## config.mk

```make
export PLATFORM = ihp-sg13g2
export DESIGN_NAME = rssb_control
export DESIGN_NICKNAME = d
export VERILOG_FILES = /design/src/rtl/rssb_control.sv
export SDC_FILE = /design/constraint.sdc
export NUM_CORES = 1
export LEC_CHECK = 0
export BUFFER_PORTS_ARGS = -buffer_cell sg13g2_buf_2
export CAP_MARGIN = 20
export CORE_AREA = 24 24 87 90
export DETAILED_ROUTE_END_ITERATION = 16
export DIE_AREA = 0 0 111 114
export PLACE_DENSITY_LB_ADDON = 0.3
export SETUP_SLACK_MARGIN = 0.4
export SYNTH_ARGS = -nofsm -noshare
export SYNTH_HDL_FRONTEND = slang
export SYNTH_SLANG_ARGS = --single-unit
```

## constraint.sdc

```tcl
create_clock -name clk -period 1.4 [get_ports clk]
set_input_delay 0.35 -clock clk [delete_from_list [all_inputs] [get_ports clk]]
set_output_delay 0.35 -clock clk [all_outputs]
set_load 0.01 [all_outputs]
```

## src/rtl/rssb_control.sv

```systemverilog
// Control sequencer for the single-instruction RSSB processor: steps each
// instruction through operand fetch, execute and PC update.
module rssb_control (
  input  logic clk,
  input  logic rst,
  input  logic neg,
  output logic write_op1,
  output logic write_acc,
  output logic write_mem,
  output logic sel_pc,
  output logic sel_mem,
  output logic write_pc
);

  typedef enum logic [1:0] {
    IDLE   = 2'b00,
    FETCH  = 2'b01,
    EXEC   = 2'b10,
    UPDATE = 2'b11
  } state_e;

  state_e state_q, state_d;
  logic   neg_q, neg_d;

  always_ff @(posedge clk or negedge rst) begin
    if (!rst) begin
      state_q <= IDLE;
      neg_q   <= 1'b0;
    end else begin
      state_q <= state_d;
      neg_q   <= neg_d;
    end
  end

  // The ALU sign is only meaningful while EXEC addresses mem[op1].
  always_comb begin
    neg_d = neg_q;
    if (state_q == EXEC) neg_d = neg;
  end

  always_comb begin
    state_d   = IDLE;
    write_op1 = 1'b0;
    write_acc = 1'b0;
    write_mem = 1'b0;
    sel_pc    = 1'b0;
    sel_mem   = 1'b0;
    write_pc  = 1'b0;
    case (state_q)
      IDLE: begin
        state_d = FETCH;
      end
      FETCH: begin
        state_d   = EXEC;
        write_op1 = 1'b1;
      end
      EXEC: begin
        state_d   = UPDATE;
        sel_mem   = 1'b1;
        write_acc = 1'b1;
        write_mem = 1'b1;
      end
      UPDATE: begin
        state_d  = FETCH;
        write_pc = 1'b1;
        sel_pc   = neg_q;
      end
      default: begin
        state_d = IDLE;
      end
    endcase
  end

endmodule

```

# After elaboration in Yosys (flattened, before gate mapping)
# Cells that the tools add are included.
# classes
eq_ne,3
mux,5
n_reduce_logical,2
# op_table
op,n
2-bit one-hot mux with 3 select lines,1
2-bit == test (second input constant),2
1-bit 2-to-1 mux,4
2-bit by 1-bit == test with 1-bit output (second input constant),1
2-bit logical NOT,1
2-bit OR reduction,1
# word_totals
regBits,3
inputBits,3
output_inout_bits,6
elab_cells,12

# Longest topological paths before layout
# Gate-level depths: netlist of the first run.
# depth
ltp_word,3
mapped_depth,3
mapped_depth_nobuf,3

# Least setup slack after synthesis of the first run
# No wires, ideal clock.
# synth_timing
path_type,register to output
startpoint,register state_q[1]
endpoint,output write_acc
arrival_ps,432
required_ps,1050
slack_ps,618
path_stages_with_launch,3
path_buffers,1
path_cell_list,dfrbpq_1 -> nor2b_2 -> buf_1
# synth_between
elab_chain_len,2
# synth_rtl
item,line,text
"start, declared",22,"state_e state_q, state_d;"
"start signal, assigned",30,state_q <= state_d;
2-bit == test,--,
1-bit 2-to-1 mux,--,
"end, declared",8,"output logic write_acc,"
# Every way passes these cells.

# Worst setup path in the final report of the first run
# layout_timing
startpoint,register state_q[0]
endpoint,output sel_pc
# layout_between
elab_chain_len,2
# layout_rtl
item,line,text
2-bit == test,49,case (state_q)
1-bit 2-to-1 mux,49,
"end, declared",10,"output logic sel_pc,"
# Every way passes these cells.

==> results of run 1 <==
-- area by class of cell --
type,count,area [sq um]
clock buffer,3,27.22
inverter,1,5.443
sequential,3,147.0
multi-input combinational,6,68.95
timing repair buffer,9,79.83
clock inverter,1,5.443
fill,301,3469
-- report_power, final --
part	total (W)	switching, W	internal (W)
registers	0.000114	0.000000408	0.000114
clock network	0.0000697	0.0000257	0.0000438
logic	0.00000327	0.00000124	0.00000203
total	0.000187	0.0000273	0.000160
-- sequential cells by signal, summed over array words and instances, names as in the netlist --
name / count
state_q: 2
neg_q: 1
-- worst max path at each step --
stage,endpoint
2_1_floorplan,write_acc
3_3_place_gp,sel_pc
3_5_place_dp,sel_pc
4_1_cts,sel_pc
5_1_grt,sel_pc
6_report,sel_pc
-- placed cells by master, fill, tap and decap left out --
cell type,instances
and2_1,2
nand2b_1,1
dfrbpq_1,3
nor2b_2,1
mux2_1,1
inv_1,2
buf_2,11
buf_1,1
or2_2,1
-- through the flow --
stage	utilization (%)	cells	instance area [sq um]	power (W)
2_1_floorplan	-	12	235.9	0.0001157
3_3_place_gp	7.729	18	293.9	0.0001185
3_5_place_dp	7.729	18	293.9	0.0001185
4_1_cts	8.588	22	326.6	0.0001896
5_1_grt	8.779	23	333.9	0.0001934
6_report	8.779	23	333.9	0.0001874
-- logic make-up (layout without fill, tap and decap cells) --
group	count (synthesis)	count (layout)	share of synthesized area (%)
mux	1	1	7.692
flops	3	3	62.31
simple gates	5	5	21.54
buf+inv	3	14	8.462
-- metal layers --
layer,vias to the layer above,part of all wire [%]
Metal2,33,48
Metal3,0,52
Metal5,-,0
Metal4,0,0
Metal1,58,-
-- critical path, stage by stage (launching register included) --
cell,delay [ns]
dfrbpq_1,0.20
and2_1,0.10
and2_1,0.09
buf_2,0.08
==> results.md, run 1 <==
- Run status: finished, final reports clean
- Post-DP HPWL: 486.9 um
- Area delta synth->final: 41.54%
- Synthesized instance count: 12
- Total of max-cap violations: 0
- Avg Cell Area, Syn: 19.66 sq um
- WL/cell: 24.39 um
- Rel. slew slack: 96.58%
- R2R Setup Slk: 0.70 ns
- CTS Hold Buffers Added: 0
- Leakage: 216.1 nW
- DR WL Metal4: 0 um
- Die Wd: 111 um
- RR Startpoint: state_q[1]
- Clock-pin transition on the worst setup and hold timing paths: 0.03 ns
- Metal2 usage: 1.697%
- Max-fanout violation count: 0
- Clk buf depth: 2
- Seq cells post-synth: 3
- Ranking of synthesized cells by area: dfrbpq_1 (62%), and2_1 (7.7%), mux2_1 (7.7%)
- HP Class: reg -> reg
- Die area: 0.01265 sq mm
- # diodes: 0
- Tightest Pin Transition: 0.08564 ns
- Critical Path RT: 1.05 ns
- Worst hold stages: 1
- Vias in the first global route: 107
- Seq/Total Area, Yosys: 62.31%
- Total negative slack: 0 ns
- Post-CTS Setup Inserts: 0
- Global-route wire length before repair: 777 um
- GRT overflow: 0
- Post-CTS sizing: 0
- Initial core utilization: 6.202%
- DR vias: 91
- R2R depth: 3
- VDD IR max: 1655 uV
- Crit Reg-Reg Endpoint: neg_q
- Synth cell count leaders: dfrbpq_1 (3), and2_1 (2), buf_1 (2)
- Final hold vios: 0
- Netlist cell types: 8
- Busiest grt layer: Metal2
- Routed wire length: 561 um
- # Taps: 0
- Initial antenna violation count: 0
- Max Slew Vio Count: 0
- GP Congestion: 0.4738
- Setup slack after layout: 0.4498 ns
- Clock Skew: 0.001022 ns
- CTS tree: built
- Crit. End Element: primary output
- Pwr dens: 561.2 mW/mm^2
- RSZ-0062 raised after global routing: false
- Final setup viols: 0
- Critical path class: reg -> out
- # IOs: 9
- Root Buffer: buf_2
- Wl on Metal2: 272 um
- Post-route clock period utilization: 67.87%
- Clock latency on the worst-skew pair: 0.13 ns
- Initial DRC count: 5
- CTS buffer count: 3
- Post-synth top area share: 62.31%
- Hold Startpoint: state_q[0]
- Setup crit start kind: flip-flop
- Clock sinks: 3
- Peak Freq: 1.052 GHz
- Metal3 wire len: 289 um
- Area leader, netlist: dfrbpq_1
- Largest net degree at the start of global routing: 6
- Post-route DRC: 0
- H-Tree Depth: 1
- WHS Endpoint: state_q[0]
- GRT Overall Usage: 0.6984%
- Hold WS: 0.3052 ns
- TritonRoute pass-1 iters: 2
- Routed vias/inst: 3.957
- Critical Path Start: state_q[0]
- Port bufs: 8
- Synthesized area: 235.9 sq um
- Syn nets: 15
- Final ANT Viol Nets: 0
- Site Rows: 16
- Minimum clock period: 0.9502 ns
- Crit Path Max Fanout: 3
- Synth warn: 1
- DIE HEIGHT: 114 um
- Share of cells above drive strength 1: 56.52%
- Metal3 Usage GRT: 1.165%
- Pre-CTS setup slack: 0.5868 ns
- Most frequently used flop master after synthesis: dfrbpq_1
- Metal4 Use GR: 0%
- Worst endpoint data arrival time: 0.60 ns
- Placeable Area: 0.003803 sq mm
- NumNets Final: 27
- Count leader, synth: dfrbpq_1
(Power assumes the default switching activity.)
==> inputs of run 2 (changes only) <==
==> constraint.sdc (replaced) <==
create_clock -name clk -period 0.9 [get_ports clk]
set_input_delay 0.225 -clock clk [delete_from_list [all_inputs] [get_ports clk]]
set_output_delay 0.225 -clock clk [all_outputs]
set_load 0.01 [all_outputs]
==> results.md, run 2 (same netlist as run 1, synthesis figures left out) <==
- Run status: finished, final reports clean
- Vias in the first global route: 125 (+17%)
- Worst path slowest cell: dfrbpq_2
- Switching share of total power: 15.49% (+0.90 points)
- Post-route clock period utilization: 90.08%
- Clk buf depth: 2 (unchanged)
- Crit Path Max Fanout: 3 (unchanged)
- Pre-CTS setup slack: 0.2209 ns (-0.3659 ns)
- DP Area: 297.6 sq um (+1.2%)
- Setup slack after layout: 0.08931 ns (-0.3605 ns)
- TritonRoute pass-1 iters: 2 (unchanged)
- Pwr dens: 840.1 mW/mm^2 (+50%)
- Critical path class: reg -> out
- Crit Reg-Reg Endpoint: neg_q
- Number of flip-flops in the largest register: 2 (unchanged)
- # Taps: 0 (unchanged)
- Critical Path RT: 0.67 ns (-0.38 ns)
- GRT overflow: 0 (unchanged)
- Routed vias/inst: 4.120 (+4.1%)
- Total power: 0.0002972 W (+59%)
- GP Congestion: 0.5159 (+8.9%)
- DR vias: 103 (+13%)
- Most flop-heavy register: state_q
- Clock sinks: 3 (unchanged)
- Post-route DRC: 0 (unchanged)
- # IOs: 9 (unchanged)
- Combinational Power Share: 1.7% (about the same)
- RSZ-0062 raised after global routing: true
- Worst endpoint data arrival time: 0.59 ns (about the same)
- P_sw: 0.00004603 W (+68%)
- Clock latency on the worst-skew pair: 0.14 ns (about the same)
- Placeable Area: 0.003803 sq mm (unchanged)
- Worst-path cell chain: and2_1 -> and2_1 -> buf_2
- CTS buffer count: 3 (unchanged)
- Clock Skew: 0.001605 ns (+0.0005827 ns)
- WL/cell: 23.88 um (-2.1%)
- Commonest cells after routing, fill and taps aside: buf_2 (11), buf_1 (3), and2_1 (2), dfrbpq_2 (2)
- Minimum clock period: 0.8107 ns
- Initial DRC count: 1 (-4)
- Most common cell on crit path: and2_1
- Largest net degree at the start of global routing: 6 (unchanged)
- H-Tree Depth: 1 (unchanged)
- Top flop regs: state_q x2, neg_q x1
- Die Wd: 111 um (unchanged)
- Clk pwr share: 37.6% (+0.4 points)
- R2R Setup Slk: 0.23 ns (-0.47 ns)
- CTS Hold Buffers Added: 0 (unchanged)
- Total of max-cap violations: 0 (unchanged)
- Crit path largest cell delay: 0.19 ns (about the same)
- RR Startpoint: state_q[1]
- Total negative slack: 0 ns (unchanged)
- Tightest Pin Transition: 0.08515 ns (-0.0004969 ns)
- Leakage: 213.7 nW (-1.1%)
- Final instance area: 353.8 sq um (+6.0%)
- Rel. slew slack: 96.60% (about the same)
- Delay-heaviest family, CP: flip-flops
- Final ANT Viol Nets: 0 (unchanged)
- Peak Freq: 1.234 GHz
- Max-fanout violation count: 0 (unchanged)
- DIE HEIGHT: 114 um (unchanged)
- Final hold vios: 0 (unchanged)
- GRT Overall Usage: 0.8628% (+0.16 points)
- Area delta synth->final: 50.00%
- WP buf/inv: 1 (unchanged)
- Share of cells above drive strength 1: 64.00% (+7.5 points)
- Initial antenna violation count: 0 (unchanged)
- Fin util: 9.303% (+0.52 points)
- Commonest non-fill, non-tap cell in the layout: buf_2
- Crit. End Element: primary output
- Seq pwr share: 60.6% (-0.4 points)
- Root Buffer: buf_2
- Die area: 0.01265 sq mm (unchanged)
- Global-route wire length before repair: 892 um (+15%)
- Cell-internal power: 0.0002510 W (+57%)
- VDD IR max: 2337 uV (+41%)
- Clock-pin transition on the worst setup and hold timing paths: 0.03 ns (about the same)
- CTS tree: built
- Setup crit start kind: flip-flop
- # diodes: 0 (unchanged)
- R2R depth: 3 (unchanged)
- Routed wire length: 597 um (+6.4%)
- NumNets Final: 29 (+7.4%)
- FILL cells: 307 (+2.0%)
- Site Rows: 16 (unchanged)
- Port bufs: 8 (unchanged)
- HP Class: in -> async
- Final setup viols: 0 (unchanged)
- Max Slew Vio Count: 0 (unchanged)
- Initial core utilization: 6.202% (unchanged)
[run 2: changes by cell type in the layout (fill, tap and decap cells not counted), sizes merged]
| cell | before | now |
|---|---|---|
| buf | 12 | 14 |
[run 2: worst max-delay path by stage]
stage	from	depth (start not counted)	to
6_report	state_q[0]	3	sel_pc
5_1_grt	state_q[0]	3	sel_pc
4_1_cts	state_q[0]	3	sel_pc
3_5_place_dp	state_q[0]	3	sel_pc
3_3_place_gp	state_q[1]	3	sel_pc
2_1_floorplan	state_q[1]	2	write_acc
[run 2: final cells by class]
cell class                      instances  area, sq um  share of cell area (%)
Inverter                                1        7.258                   2.051
Timing Repair Buffer                   11        94.35                   26.67
Sequential cell                         3        150.6                   42.56
Multi-Input combinational cell          6        68.95                   19.49
Clock buffer                            3        27.22                   7.692
Clock inverter                          1        5.443                   1.538
[run 2: worst reg2reg max path: cells and delay by family, from the launching register on]
kind	cells	stage delay (ns)
multiplexers	1	0.15
AND/OR/NAND/NOR	1	0.13
buffers and inverters	1	0.09
flip-flops	1	0.18
[run 2: metal layers]
layer,wire (um),vias to the layer above,track usage (%)
Metal5,0,-,0
Metal4,0,0,0
Metal3,360,0,1.819
Metal2,236,41,1.581
Metal1,-,62,-
[run 2: power groups by stage]
stage	clock, W	sequential, W	combinational [W]
6_report	0.000112	0.000180	0.00000518
5_1_grt	0.000131	0.000180	0.00000588
4_1_cts	0.000116	0.000180	0.00000525
3_5_place_dp	0	0.000181	0.00000524
3_3_place_gp	0	0.000181	0.00000524
2_1_floorplan	0	0.000181	0.00000108
[run 2: timing repair]
action / in CTS / in global routing
pin swaps: 0 / 0
setup endpoints to repair: 8 / 8
setup buffers: 3 / 0
gates resized for setup: 0 / 1
gates cloned: 0 / 0
[run 2: per-stage QoR]
stage	hold slack (ns)	instances
2_1_floorplan	0.2900	12
6_report	0.2728	25
5_1_grt	0.2616	25
3_5_place_dp	0.3026	18
4_1_cts	0.2712	25
3_3_place_gp	0.3051	18
